## src/rtl/fixed_point_pkg.sv

```systemverilog
// Shared fixed-point arithmetic package: FSM encoding,
// quotient width, saturation constants, magnitude helper.
package fixed_point_pkg;

  typedef enum logic [1:0] {
    IDLE = 2'd0,
    DIV  = 2'd1,
    DONE = 2'd2
  } div_state_e;

  // Quotient magnitude bits.
  function automatic int calc_dw(input int w, input int d);
    return w + d;
  endfunction

  // +(2^(2w-1)-1), Q bit pattern for x/0 with x >= 0.
  function automatic logic [63:0] sat_pos(input int w);
    return (64'd1 << (2 * w - 1)) - 64'd1;
  endfunction

  // -(2^(2w-1)-1) in 2w bits, Q bit pattern for x/0 with x < 0.
  function automatic logic [63:0] sat_neg(input int w);
    return (64'd1 << (2 * w - 1)) + 64'd1;
  endfunction

  // |v| of a w-bit two's complement value held in v[w-1:0].
  // The result is w bits wide, so |-2^(w-1)| is exact.
  function automatic logic [63:0] mag_of(
    input logic [63:0] v,
    input int          w
  );
    logic [63:0] m;
    m = v[w-1] ? (~v + 64'd1) : v;
    return m & ((64'd1 << w) - 64'd1);
  endfunction

endpackage

```

## src/rtl/fixed_point_div_if.sv

```systemverilog
// Divider request/result bundle.
// master: start/A/B/Conf_Bit_Mask out; slave: busy/done/div_by_zero/Q out.
interface fixed_point_div_if #(
  parameter int WIDTH = 8
);
  logic                      start;
  logic signed [WIDTH-1:0]   A;
  logic signed [WIDTH-1:0]   B;
  logic [WIDTH-3:0]          Conf_Bit_Mask;
  logic                      busy;
  logic                      done;
  logic                      div_by_zero;
  logic signed [2*WIDTH-1:0] Q;

  modport master (
    output start, A, B, Conf_Bit_Mask,
    input  busy, done, div_by_zero, Q
  );

  modport slave (
    input  start, A, B, Conf_Bit_Mask,
    output busy, done, div_by_zero, Q
  );
endinterface

```

## src/rtl/restoring_div_step.sv

```systemverilog
// One restoring-division iteration (combinational).
// in: rem, nbit, magb; out: rem_out, qbit.
module restoring_div_step #(
  parameter int WIDTH = 8
) (
  input  logic [WIDTH-1:0] rem,
  input  logic             nbit,
  input  logic [WIDTH-1:0] magb,
  output logic [WIDTH-1:0] rem_out,
  output logic             qbit
);

  logic [WIDTH:0] rem_sh;
  logic [WIDTH:0] magb_x;

  assign rem_sh = {rem, nbit};
  assign magb_x = {1'b0, magb};
  assign qbit   = (rem_sh >= magb_x);

  // A kept remainder is < magb, so its top bit is zero.
  assign rem_out = qbit
    ? WIDTH'(rem_sh - magb_x)
    : rem_sh[WIDTH-1:0];

endmodule

```

## src/rtl/fixed_point_div.sv

```systemverilog
// Iterative signed fixed-point divider, Q = A / B, one bit/cycle.
// Ports: clk, rst_n (async low), bus (fixed_point_div_if.slave).
module fixed_point_div
  import fixed_point_pkg::*;
#(
  parameter int WIDTH         = 8,
  parameter int DEC_POINT_POS = 4
) (
  input  logic clk,
  input  logic rst_n,
  fixed_point_div_if.slave bus
);

  localparam int DW = calc_dw(WIDTH, DEC_POINT_POS);
  localparam int CW = $clog2(DW + 1);
  localparam int QW = 2 * WIDTH;
  localparam int MW = WIDTH - 2;

  localparam logic [QW-1:0] SAT_P =
    QW'(sat_pos(WIDTH));
  localparam logic [QW-1:0] SAT_N =
    QW'(sat_neg(WIDTH));

  div_state_e state_q;
  div_state_e state_d;

  logic [CW-1:0]    cnt_q;
  logic [WIDTH-1:0] rem_q;
  logic [DW-1:0]    dvd_q;
  logic [DW-2:0]    quo_q;
  logic [WIDTH-1:0] magb_q;
  logic             sign_q;
  logic [MW-1:0]    mask_q;
  logic [QW-1:0]    q_q;
  logic             dbz_q;

  logic [WIDTH-1:0] mag_a;
  logic [WIDTH-1:0] mag_b;
  logic             b_zero;
  logic             accept;
  logic             last;

  logic [WIDTH-1:0] rem_nx;
  logic             qbit;
  logic [DW-1:0]    qmag;
  logic [DW-1:0]    qmag_m;
  logic [QW-1:0]    q_ext;
  logic [QW-1:0]    q_res;

  assign mag_a = WIDTH'(
    mag_of(64'(unsigned'(bus.A)), WIDTH));
  assign mag_b = WIDTH'(
    mag_of(64'(unsigned'(bus.B)), WIDTH));
  assign b_zero = (mag_b == '0);

  restoring_div_step #(
    .WIDTH (WIDTH)
  ) u_step (
    .rem     (rem_q),
    .nbit    (dvd_q[DW-1]),
    .magb    (magb_q),
    .rem_out (rem_nx),
    .qbit    (qbit)
  );

  // Full quotient including this cycle's bit; only the low
  // WIDTH-2 bits are subject to the precision mask.
  assign qmag   = {quo_q, qbit};
  assign qmag_m = qmag & {{(DW-MW){1'b1}}, mask_q};
  assign q_ext  = {{(QW-DW){1'b0}}, qmag_m};
  assign q_res  = sign_q ? (~q_ext + 1'b1) : q_ext;

  always_ff @(posedge clk or negedge rst_n) begin
    if (!rst_n) begin
      state_q <= IDLE;
    end else begin
      state_q <= state_d;
    end
  end

  always_comb begin
    state_d = state_q;
    accept  = 1'b0;
    last    = 1'b0;
    unique case (state_q)
      IDLE: begin
        if (bus.start) begin
          accept  = 1'b1;
          state_d = b_zero ? DONE : DIV;
        end
      end
      DIV: begin
        if (cnt_q == CW'(1)) begin
          last    = 1'b1;
          state_d = DONE;
        end
      end
      DONE: begin
        state_d = IDLE;
      end
      default: begin
        state_d = IDLE;
      end
    endcase
  end

  always_ff @(posedge clk or negedge rst_n) begin
    if (!rst_n) begin
      cnt_q  <= '0;
      rem_q  <= '0;
      dvd_q  <= '0;
      quo_q  <= '0;
      magb_q <= '0;
      sign_q <= 1'b0;
      mask_q <= '0;
      q_q    <= '0;
      dbz_q  <= 1'b0;
    end else if (accept) begin
      cnt_q  <= CW'(DW);
      rem_q  <= '0;
      dvd_q  <= DW'(mag_a) << DEC_POINT_POS;
      quo_q  <= '0;
      magb_q <= mag_b;
      sign_q <= bus.A[WIDTH-1] ^ bus.B[WIDTH-1];
      mask_q <= bus.Conf_Bit_Mask;
      if (b_zero) begin
        q_q   <= bus.A[WIDTH-1] ? SAT_N : SAT_P;
        dbz_q <= 1'b1;
      end
    end else if (state_q == DIV) begin
      cnt_q <= cnt_q - 1'b1;
      rem_q <= rem_nx;
      dvd_q <= {dvd_q[DW-2:0], 1'b0};
      quo_q <= qmag[DW-2:0];
      if (last) begin
        q_q   <= q_res;
        dbz_q <= 1'b0;
      end
    end
  end

  assign bus.busy        = (state_q != IDLE);
  assign bus.done        = (state_q == DONE);
  assign bus.div_by_zero = dbz_q;
  assign bus.Q           = q_q;

endmodule

```

## src/flat_wrapper.sv

```systemverilog
// flat-port wrapper written by rule: the top's interface ports become plain ports
module fixed_point_div_flat import fixed_point_pkg::*;
#(
  parameter int WIDTH         = 8,
  parameter int DEC_POINT_POS = 4
)
  (clk, rst_n, bus_start, bus_A, bus_B, bus_Conf_Bit_Mask, bus_busy, bus_done, bus_div_by_zero, bus_Q);
  fixed_point_div_if #(.WIDTH(WIDTH)) bus_i ();
  input  logic clk;
  input  logic rst_n;
  input wire logic [$bits(bus_i.start)-1:0] bus_start;
  input wire logic [$bits(bus_i.A)-1:0] bus_A;
  input wire logic [$bits(bus_i.B)-1:0] bus_B;
  input wire logic [$bits(bus_i.Conf_Bit_Mask)-1:0] bus_Conf_Bit_Mask;
  output wire logic [$bits(bus_i.busy)-1:0] bus_busy;
  output wire logic [$bits(bus_i.done)-1:0] bus_done;
  output wire logic [$bits(bus_i.div_by_zero)-1:0] bus_div_by_zero;
  output wire logic [$bits(bus_i.Q)-1:0] bus_Q;
  assign bus_i.start = bus_start;
  assign bus_i.A = bus_A;
  assign bus_i.B = bus_B;
  assign bus_i.Conf_Bit_Mask = bus_Conf_Bit_Mask;
  assign bus_busy = bus_i.busy;
  assign bus_done = bus_i.done;
  assign bus_div_by_zero = bus_i.div_by_zero;
  assign bus_Q = bus_i.Q;
  fixed_point_div #(.WIDTH(WIDTH), .DEC_POINT_POS(DEC_POINT_POS)) u_core (.clk(clk), .rst_n(rst_n), .bus(bus_i));
endmodule
```

## config.mk

```make
export PLATFORM = asap7
export DESIGN_NAME = fixed_point_div_flat
export DESIGN_NICKNAME = d
export VERILOG_FILES = /design/src/rtl/fixed_point_pkg.sv /design/src/rtl/fixed_point_div_if.sv /design/src/rtl/restoring_div_step.sv /design/src/rtl/fixed_point_div.sv /design/src/flat_wrapper.sv
export SDC_FILE = /design/constraint.sdc
export NUM_CORES = 1
export LEC_CHECK = 0
export ABC_AREA = 1
export ABC_CLOCK_PERIOD_IN_PS = 252
export BUFFER_PORTS_ARGS = -buffer_cell BUFx2_ASAP7_75t_R
export CORE_MARGIN = 2.5
export CORE_UTILIZATION = 50
export CORNER = BC
export CTS_CLUSTER_DIAMETER = 50
export CTS_CLUSTER_SIZE = 14
export DETAILED_ROUTE_END_ITERATION = 7
export PLACE_DENSITY = 0.75
export SLEW_MARGIN = 20
export SYNTH_ARGS = -nofsm -noshare
export SYNTH_HDL_FRONTEND = slang
export SYNTH_SLANG_ARGS = --single-unit
```

## constraint.sdc

```tcl
# times in ps, capacitances in fF
create_clock -name clk -period 252 [get_ports clk]
set_clock_uncertainty 15 [all_clocks]
set_input_delay 63 -clock clk [delete_from_list [all_inputs] [get_ports clk]]
set_output_delay 63 -clock clk [all_outputs]
set_load 5 [all_outputs]
```

# Yosys cells after proc, flatten, opt, wreduce, memory -nomap -nowiden
# Index checks and enable logic that the tools add are counted.
word_totals:
  ff_bits: 69
  input_bits: 25
  out_inout_bits: 19
  word_cells: 63
op_classes:
  n_addsub: 5
  magnitude_cmp: 1
  n_eq_ne: 6
  n_mux: 29
  n_bitwise: 5
  reduce_logical: 7
op_table:
  columns: ["operator", "n"]
  rows:
  - ["16-bit two-way mux", 6]
  - ["8-bit two-way mux", 5]
  - ["12-bit two-way mux", 2]
  - ["11-bit two-way mux", 2]
  - ["16-bit by 1-bit adder with 16-bit output (second input constant)", 1]
  - ["8-bit by 1-bit adder with 8-bit output (second input constant)", 2]
  - ["12-bit NOT with 16-bit output", 1]
  - ["8-bit NOT", 2]
  - ["12-bit bitwise AND", 1]
  - ["9-bit by 8-bit greater-or-equal comparator with 1-bit output", 1]
  - ["8-bit zero test", 1]
  - ["1-bit two-way mux", 8]
  - ["4-bit two-way mux", 2]
  - ["8-bit subtractor", 1]
  - ["2-bit two-way mux", 3]
  - ["2-bit nonzero test", 3]
  - ["4-bit by 1-bit == test with 1-bit output (second input constant)", 1]
  - ["2-bit by 1-bit != test with 1-bit output (second input constant)", 2]
  - ["2-bit one-hot mux with 2 select lines", 1]
  - ["4-bit by 1-bit subtractor with 4-bit output (second input constant)", 1]
  - ["3-bit AND reduction", 1]
  - ["2-bit by 1-bit == test with 1-bit output (second input constant)", 1]
  - ["2-bit == test (second input constant)", 1]
  - ["2-bit zero test", 1]
  - ["3 further kinds", 3]

# Depth between registers and ports, before layout
# Gate-level depths: netlist of the first run.
depth:
  word_depth: 8
  ltp_mapped: 12
  mapped_depth_nobuf: 11

# Cells and area by module
# Synthesis of the first run repeated with hierarchy kept, for this count alone.
hier_totals:
  hier_cells: 488
  hier_area_um2: 63.525
by_module_without_submodules:
  columns: ["module", "n_inst", "cells_each", "area_each_um2", "seq_area_each_um2"]
  rows:
  - ["fixed_point_div", 1, 376, 51.934, 23.882]
  - ["restoring_div_step", 1, 112, 11.591, 0.000]

# Worst setup path after synthesis of the first run
# No wires, ideal clock.
synth_timing:
  path_kind: "register -> register"
  from: "register u_core.state_q[1]"
  to: "register u_core.q_q[1] (netlist: u_core.bus.Q[1])"
  setup_time_ps: 15.3
  arrival_time_ps: 220.6
  required_ps: 221.7
  path_slack_ps: 1.1
  stages_incl_launch_ff: 11
  n_path_buf: 0
  synth_period_minus_slack_ps: 250.9
  cell_sequence: "DFFASRHQNx1 > INVx1 > NOR2x1 > INVx2 > NOR2x1 > NOR2x1 > AO21x1 > NOR2x2 > INVx1 > AO21x1 > OAI21x1"
synth_between:
  elab_chain_cells: 4
  elab_cells_between_ends: 9
  classes_between: "eq/ne: 2; mux: 3; reduce/logical: 4"
synth_lines:
  columns: ["element", "line_no", "text"]
  rows:
  - ["start, declared", "fixed_point_div.sv:24", "div_state_e state_q;"]
  - ["start signal, assigned", "fixed_point_div.sv:77", "state_q <= state_d;"]
  - ["2-bit zero test or 2-bit by 1-bit == test with 1-bit output (tied branches)", "fixed_point_div.sv:85, fixed_point_div.sv:130", null]
  - ["1-bit two-way mux", "fixed_point_div.sv:85", "unique case (state_q)"]
  - ["2-bit by 1-bit != test with 1-bit output (no line) or 2-bit nonzero test (tied branches)", null, null]
  - ["3-bit AND reduction (no line)", null, null]
  - ["end signal, assigned", "fixed_point_div.sv:127", "q_q <= bus.A[WIDTH-1] ? SAT_N : SAT_P;"]
  - ["end signal, assigned", "fixed_point_div.sv:136", "q_q <= q_res;"]
  - ["end, declared", "fixed_point_div.sv:34", "logic [QW-1:0] q_q;"]
# Parallel ways exist; a longest one is shown, timed or not.
# A chain may end at the register's enable or synchronous reset.

# Worst setup path in the final report of the first run
layout_timing:
  from: "register u_core.rem_q[3]"
  to: "register u_core.q_q[4] (netlist: u_core.bus.Q[4])"
layout_between:
  elab_chain_cells: 8
layout_lines:
  columns: ["element", "line_no", "text"]
  rows:
  - ["start, declared", "fixed_point_div.sv:28", "logic [WIDTH-1:0] rem_q;"]
  - ["start signal, assigned", "fixed_point_div.sv:132", "rem_q <= rem_nx;"]
  - ["9-bit by 8-bit greater-or-equal comparator with 1-bit output", "restoring_div_step.sv:18", "assign qbit = (rem_sh >= magb_x);"]
  - ["12-bit bitwise AND", "fixed_point_div.sv:69", "assign qmag_m = qmag & {{(DW-MW){1'b1}}, mask_q};"]
  - ["12-bit NOT with 16-bit output", "fixed_point_div.sv:71", "assign q_res = sign_q ? (~q_ext + 1'b1) : q_ext;"]
  - ["16-bit by 1-bit adder with 16-bit output", "fixed_point_div.sv:71", null]
  - ["16-bit two-way mux", "fixed_point_div.sv:71", null]
  - ["16-bit two-way mux", "fixed_point_div.sv:135", "if (last) begin"]
  - ["16-bit two-way mux", "fixed_point_div.sv:130", "end else if (state_q == DIV) begin"]
  - ["16-bit two-way mux", "fixed_point_div.sv:118", "end else if (accept) begin"]
# Every way passes these cells. The select of a mux whose other input is x is not followed.

==> flow_metrics.env, run 1 <==
export IMPL_rsz_0062_raised_after_global_routing="yes"
export IMPL_synth_lib_cells_used_distinct=34
export IMPL_maxClockFrequency_mhz=4030
export IMPL_slew_viol_final=0
export IMPL_relSlewSlack_pct=70.1
export IMPL_dp_cells=672
export IMPL_hold_viol=0
export IMPL_run_status="completed"
export IMPL_numCtsBuffers=9
export IMPL_clk_pin_slew_worst_paths_ps=16
export IMPL_power_per_cell_area_nw_per_um2=43300
export IMPL_postRouteWirelength_um=1300
export IMPL_path_class="reg2reg"
export IMPL_finalSetupTns_ps=0
export IMPL_grt_pass1_wl_um=2070
export IMPL_die_y_um=16.1
export IMPL_worst_ir_drop_vdd_mv=20.5
export IMPL_p_seq_share_pct=23.8
export IMPL_design_die_area_um2=259
export IMPL_r2r_start="u_core.rem_q[3]$_DFFE_PN0P_"
export IMPL_final_hold_worst_slack_ps=10.2
export IMPL_drt_wirelength_per_cell_um=1.86
export IMPL_vias_in_the_first_global_route=4162
export IMPL_final_period_utilization_pct=98.5
export IMPL_finalSetupViolCount=0
export IMPL_postSynthAreaPerCell_um2=0.133
export IMPL_maxCapViolCount=0
export IMPL_worst_pin_slew_ps=95.5
export IMPL_synth_area_leader_cell="DFFASRHQNx1"
export IMPL_syn_inst=462
export IMPL_synth_top_area_share_pct=38.8
export IMPL_worstPathArrival_ps=266
export IMPL_cp_startpoint="u_core.rem_q[3]$_DFFE_PN0P_"
export IMPL_area_sequential_um2=23.9
export IMPL_cts_tree="done"
export IMPL_initial_core_util_pct=51.7
export IMPL_r2r_worst_path_cells=12
export IMPL_cts_root_to_sink_buffers=2
export IMPL_synth_area_um2=61.5
export IMPL_num_vias=4572
export IMPL_clock_tree_htree_level_count=3
export IMPL_core_region_area_um2=119
export IMPL_finalCriticalPeriod_ps=248
export IMPL_clock_latency_ps=47
export IMPL_detailedRoute_firstIterationViolations=81
export IMPL_ys_warn_count=1
export IMPL_holdCritPathClass="in2async"
export IMPL_numPortBuffers=43
export IMPL_drive_above_1_share_pct=27.7
export IMPL_insertedDiodeCount=0
export IMPL_gp_routability_congestion=0.571
export IMPL_worst_reg_to_reg_setup_slack_ps=4
export IMPL_switchingPower_mw=1.49
export IMPL_largest_net_degree_at_the_start_of_global_routing=25
export IMPL_layout_filler_cells=630
export IMPL_layoutNonFillerInstCount=697
export IMPL_pwr_share_comb_pct=67.1
export IMPL_ys_top_cells_by_area="DFFASRHQNx1 39%, NOR2x1 8.0%, OAI21x1 5.9%"
export IMPL_antenna_left=0
export IMPL_yosys_register_bits=63
export IMPL_cts_root_buf="BUFx4"
export IMPL_drc=0
export IMPL_critical_path_required_ps=270
export IMPL_grt_use_total_pct=6.09
export IMPL_overflow=0
export IMPL_drtPass1Iterations=3
export IMPL_synth_sequential_area_ratio_pct=38.8
export IMPL_die_w_um=16.1
export IMPL_internal_power_mw=1.77
export IMPL_r2r_end="u_core.bus.Q[4]$_DFFE_PN0P_"
export IMPL_p_total_mw=3.25
export IMPL_multi_input_combinational_cell_area_um2=32.6
export IMPL_finalNetCount=638
export IMPL_dp_hpwl_um=1040
export IMPL_p_clk_share_pct=9.1
export IMPL_setup_worst_path_start_class="register"
export IMPL_clock_sinks=63
export IMPL_timing_critical_path_fanout_max=5
export IMPL_io_pin_count=44
export IMPL_layout_area_overhead_vs_synth_pct=22.2
export IMPL_rows=40
export IMPL_route_detailed_vias_per_inst=6.56
export IMPL_leakage_nw=38.6
export IMPL_sw_ratio_pct=45.7
export IMPL_cts_hold_buffers_added=0
export IMPL_critical_path_endpoint_type="register"
## power groups by stage
stage / sequential, mW / clock [mW] / combinational [mW]
after CTS: 0.781 / 0.301 / 2.12
after global placement: 0.794 / 0 / 2.07
after global routing: 0.785 / 0.312 / 2.28
after floorplan: 0.798 / 0 / 1.73
after detailed placement: 0.796 / 0 / 2.10
final: 0.774 / 0.297 / 2.18
## stage by stage
stage               setup WS [ps]  instance area (µm²)  utilization, %
floorplan                    1.14                 64.2               -
CTS                          1.37                 74.3            62.5
global route                -2.76                 75.2            63.2
global placement            0.661                 72.2            60.7
detailed placement         0.0558                 72.2            60.7
finish                       3.90                 75.2            63.2
## critical path: stages (launching register included)
cell and delay [ps]:
DFFASRHQNx1 48, BUFx6f 17, XNOR2x1 20, NAND2x2 13, NAND2x1 12, OAI21x1 12, OAI21x1 15, BUFx3 19
AOI21x1 8, AOI21x1 11, XOR2x2 26, OAI21x1 8, OAI21x1 7
## flip-flops by register name, summed over array words and instances, names as in the netlist
| signal | count |
|---|---|
| u_core.state_q | 2 |
| u_core.bus.div_by_zero | 1 |
| u_core.dvd_q | 8 |
| u_core.quo_q | 11 |
| u_core.bus.Q | 14 |
| u_core.rem_q | 8 |
| u_core.magb_q | 8 |
| u_core.sign_q | 1 |
| u_core.mask_q | 6 |
| u_core.cnt_q | 4 |
## cell families after synthesis
kind of cell,after synthesis,synth area share [%]
DFF,63,38.8
and+or+nand+nor,131,19.8
buffers and inverters,97,8.46
adders and majority gates,1,0.332
AOI/OAI and AO/OA,143,25.7
xor gates and xnor gates,26,6.80
other,1,0.0711
## per-layer routing
| metal | track usage, % | up-vias | routed length, µm |
|---|---|---|---|
| M7 | 0 | - | 0 |
| M6 | 0 | 0 | 0 |
| M5 | 2.04 | 0 | 38 |
| M4 | 2.12 | 37 | 151 |
| M3 | 12.1 | 274 | 651 |
| M2 | 13.4 | 2511 | 455 |
| M1 | - | 1750 | - |
## placed cells by master (no fill, tap or decap), types with 3 or more instances in the layout
master,count
OAI22x1,10
INVx3,3
INVx2,3
NOR2x1,55
AOI22x1,5
AND2x2,10
INVx1,74
OA21x2,13
TIEHIx1,63
AO32x1,19
BUFx2,45
OR5x1,3
AND3x1,8
AO21x1,40
BUFx4,9
NAND2x1,40
NOR3x1,3
AOI21x1,23
XOR2x2,16
BUFx6f,9
OAI21x1,31
XNOR2x2,9
DFFASRHQNx1,63
BUFx3,43
## synthesized netlist by cell type, drive strengths merged
cell type,n
AND2,11
AND3,8
AO21,40
AO22,1
AO32,19
AOI21,23
AOI22,5
BUF,18
DFFASRHQN,63
FA,1
INV,79
NAND2,42
NAND3,3
NOR2,57
NOR3,3
OA21,13
OA22,1
OAI21,31
OAI22,10
OR3,2
OR4,2
OR5,3
TIEHI,1
XNOR2,10
XOR2,16
## final cells by class
type                       count  share of cell area (%)
clock buffer                  14                    2.19
inverter                      79                    4.75
timing repair buffer          95                    10.9
clock inverter                 2                   0.194
tap                           80                    3.10
multi-input combinational    301                    43.4
sequential                    63                    31.8
tie                           63                    3.67
## repair_timing
item | CTS | global route
pin swaps | 1 | 9
resized for setup | 0 | 5
hold endpoints to repair | 0 | 0
setup buffers | 3 | 6
setup endpoints to repair | 5 | 14
## how the worst max path moves through the flow
stage / slack (ps) / end / cells after the start
after global placement: 0.7 / u_core.bus.Q[3]$_DFFE_PN0P_ / 8
after global routing: -3 / u_core.bus.Q[4]$_DFFE_PN0P_ / 12
after detailed placement: 0.06 / u_core.bus.Q[3]$_DFFE_PN0P_ / 8
after floorplan: 1 / u_core.bus.Q[1]$_DFFE_PN0P_ / 10
after CTS: 1 / u_core.bus.Q[1]$_DFFE_PN0P_ / 10
final: 4 / u_core.bus.Q[4]$_DFFE_PN0P_ / 12
Power figures use the tool's default switching activity.
==> run 2, diff against run 1 <==
Settings changed: SYNTH_HIERARCHICAL set to 1, SYNTH_MINIMUM_KEEP_SIZE set to 0.
==> run 2 against run 1 <==
The flow now finishes with violations (negative setup slack). Via count up 2.9%. Global-route usage about the same. First-iteration DRC count is 42% higher. Routed wire length rose by 1.0%. Utilization is 0.40 points higher. Largest power group unchanged.
==> flow_metrics.env, run 2 <==
export IMPL_run_status="finished with violations"
export IMPL_violations_in_the_final_reports="negative setup slack"
export IMPL_cts_hold_buffers_added=0
export IMPL_io_pin_count=44
export IMPL_largest_net_degree_at_the_start_of_global_routing=26
export IMPL_final_period_utilization_pct=112
export IMPL_most_common_cell_after_layout_fill_and_taps_aside="INVx1"
export IMPL_maxCapViolCount=0
export IMPL_grt_pass1_wl_um=2120
export IMPL_vias_in_the_first_global_route=4405
export IMPL_ys_top_cells_by_count="91 x INVx1, 68 x NOR2x1, 63 x DFFASRHQNx1, 38 x NAND2x1, 38 x OAI21x1"
export IMPL_ys_top_cells_by_area="DFFASRHQNx1 38%, NOR2x1 9.4%, OAI21x1 7.0%"
export IMPL_route_detailed_vias_per_inst=6.33
export IMPL_detailedRoute_firstIterationViolations=115
export IMPL_post_route_worst_setup_slack_ps=-31.1
export IMPL_num_vias=4705
export IMPL_rows=41
export IMPL_worst_pin_slew_ps=90.7
export IMPL_cts_tree="done"
export IMPL_slew_viol_final=0
export IMPL_postRouteWirelength_um=1310
export IMPL_path_class="reg2reg"
export IMPL_cpPeakStageDelay_ps=48
export IMPL_postSynth_topFlopCell="DFFASRHQNx1"
export IMPL_drt_wirelength_per_cell_um=1.76
export IMPL_syn_inst=488
export IMPL_worst_hold_startpoint="bus_Conf_Bit_Mask[2]"
export IMPL_clock_latency_ps=47
export IMPL_finalSetupViolCount=13
export IMPL_initial_core_util_pct=51.1
export IMPL_power_per_cell_area_nw_per_um2=42900
export IMPL_synth_area_um2=63.5
export IMPL_worstHoldEndpoint="u_core/mask_q[2]$_DFFE_PN0P_"
export IMPL_layout_area_overhead_vs_synth_pct=24.5
export IMPL_overflow=0
export IMPL_placed_cell_area_um2=76.1
export IMPL_worst_ir_drop_vdd_mv=21.5
export IMPL_clk_pin_slew_worst_paths_ps=17
export IMPL_holdCritPathClass="in2reg"
export IMPL_drc=0
export IMPL_critical_path_required_ps=270
export IMPL_yosys_register_bits=63
export IMPL_worst_reg_to_reg_setup_slack_ps=-31
export IMPL_critical_path_top_delay_family="simple AND/OR/NAND/NOR gates"
export IMPL_r2r_worst_path_cells=16
export IMPL_setup_worst_path_start_class="register"
export IMPL_timing_critical_path_fanout_max=4
export IMPL_r2r_start="u_core/magb_q[6]$_DFFE_PN0P_"
export IMPL_rsz_0062_raised_after_global_routing="yes"
export IMPL_ys_async_sr_fraction_pct=100
export IMPL_cts_root_buf="BUFx4"
export IMPL_drive_above_1_share_pct=31.3
export IMPL_cp_startpoint="u_core/magb_q[6]$_DFFE_PN0P_"
export IMPL_maxClockFrequency_mhz=3530
export IMPL_grt_use_total_pct=6.14
export IMPL_postSynthAreaPerCell_um2=0.130
export IMPL_commonest_cells_after_routing_fill_and_taps_aside="82 x INVx1, 65 x NOR2x1, 64 x BUFx3, 63 x DFFASRHQNx1, 63 x TIEHIx1"
export IMPL_p_total_mw=3.39
export IMPL_clock_sinks=63
export IMPL_synth_area_leader_cell="DFFASRHQNx1"
export IMPL_worstPathBufferInverterCount=3
export IMPL_synth_most_common_cell="INVx1"
export IMPL_critical_path_endpoint_type="register"
export IMPL_number_of_cells_on_the_worst_hold_path=2
export IMPL_critical_path_cell_chain="INVx2 -> XOR2x2 -> NOR2x2 -> NAND2x2 -> OAI21x1 -> NOR2x2 -> INVx3 -> INVx2 -> NOR2x1 -> NOR2x1 -> NAND3x1 -> OAI21x1 -> NAND2x1 -> AND2x2 -> NOR2x1 -> OAI21x1"
export IMPL_worstPathArrival_ps=301
export IMPL_insertedDiodeCount=0
export IMPL_core_region_area_um2=124
export IMPL_drtPass1Iterations=6
export IMPL_die_w_um=16.3
export IMPL_leakage_nw=41.1
export IMPL_largest_register_ff_count=14
export IMPL_synth_top_area_share_pct=37.6
export IMPL_postLayoutCellArea_um2=79.1
export IMPL_die_y_um=16.3
export IMPL_finalNetCount=682
export IMPL_antenna_left=0
export IMPL_relSlewSlack_pct=71.6
export IMPL_dp_hpwl_um=1020
export IMPL_numCtsBuffers=9
export IMPL_synth_sequential_area_ratio_pct=37.6
export IMPL_hold_viol=0
export IMPL_synth_lib_cells_used_distinct=31
export IMPL_r2r_end="u_core/bus.Q[10]$_DFFE_PN0P_"
export IMPL_numPortBuffers=43
export IMPL_design_die_area_um2=265
export IMPL_clock_tree_htree_level_count=3
export IMPL_ys_warn_count=34
export IMPL_finalCriticalPeriod_ps=283
export IMPL_gp_routability_congestion=0.566
export IMPL_cts_root_to_sink_buffers=2
export IMPL_crit_path_top_delay_cell="DFFASRHQNx1"
-- run 2: cell types whose count changed after synthesis, sizes merged, moves of 4 or more --
cell,previous run,this run
NAND3,3,7
AO21,40,36
INV,79,93
OAI21,31,38
AOI22,5,1
NOR2,57,74
AOI21,23,19
OR2,0,4
-- run 2: metal layers --
metal | GRT usage (%) | up-vias | part of all wire, % | routed length [µm]
M7 | 0 | - | 0 | 0
M6 | 0 | 0 | 0 | 0
M2 | 13.4 | 2547 | 35 | 462
M5 | 1.81 | 0 | 3.3 | 43
M3 | 12.6 | 275 | 51 | 664
M1 | - | 1842 | - | -
M4 | 1.96 | 41 | 11 | 139
-- run 2: worst max-delay path by stage --
stage / slack, ps / end / cells past startpoint
floorplan: -57 / u_core/bus.Q[10]$_DFFE_PN0P_ / 16
global placement: -36 / u_core/bus.Q[10]$_DFFE_PN0P_ / 16
detailed placement: -41 / u_core/bus.Q[10]$_DFFE_PN0P_ / 16
CTS: -29 / u_core/bus.Q[7]$_DFFE_PN0P_ / 15
global route: -40 / u_core/bus.Q[10]$_DFFE_PN0P_ / 16
finish: -31 / u_core/bus.Q[10]$_DFFE_PN0P_ / 16
-- run 2: final cells by class --
cell class / instances / area [µm²]
fill: 693 / 45.3
multi-input combinational: 314 / 34.4
sequential: 63 / 23.9
timing repair buffer: 112 / 9.46
inverter: 93 / 4.24
tie: 63 / 2.76
tap: 82 / 2.39
clock buffer: 13 / 1.63
clock inverter: 3 / 0.277
-- run 2: where the power goes --
part           switching [mW]  internal, mW  total, mW
sequential              0.123         0.619      0.742
combinational            1.25          1.09       2.33
clock                   0.148         0.169      0.317
-- run 2: cells by family after synthesis --
family	synth area share, %
adder cells (fa/ha/maj)	0.321
flip-flops	37.6
other	0.0689
buffers and inverters	8.81
AND/OR/NAND/NOR	23.2
XOR/XNOR	6.56
AO/OA/AOI/OAI	23.4
-- run 2: per-stage QoR --
step	setup TNS [ps]	cells	util (%)	hold slack [ps]	worst slack, ps
after global placement	-260	719	61.2	21.7	-35.6
after global routing	-395	743	63.6	8.94	-40.0
final	-289	743	63.6	12.1	-31.1
after detailed placement	-304	719	61.2	23.5	-41.4
after floorplan	-486	550	-	20.5	-57.5
after CTS	-279	739	63.1	11.3	-29.3
-- run 2: what timing repair did --
| action | CTS | global route |
|---|---|---|
| setup buffers | 4 | 4 |
| setup endpoints to repair | 13 | 14 |
| cloned | 0 | 0 |
| pin swaps | 16 | 13 |
| resized for setup | 2 | 6 |
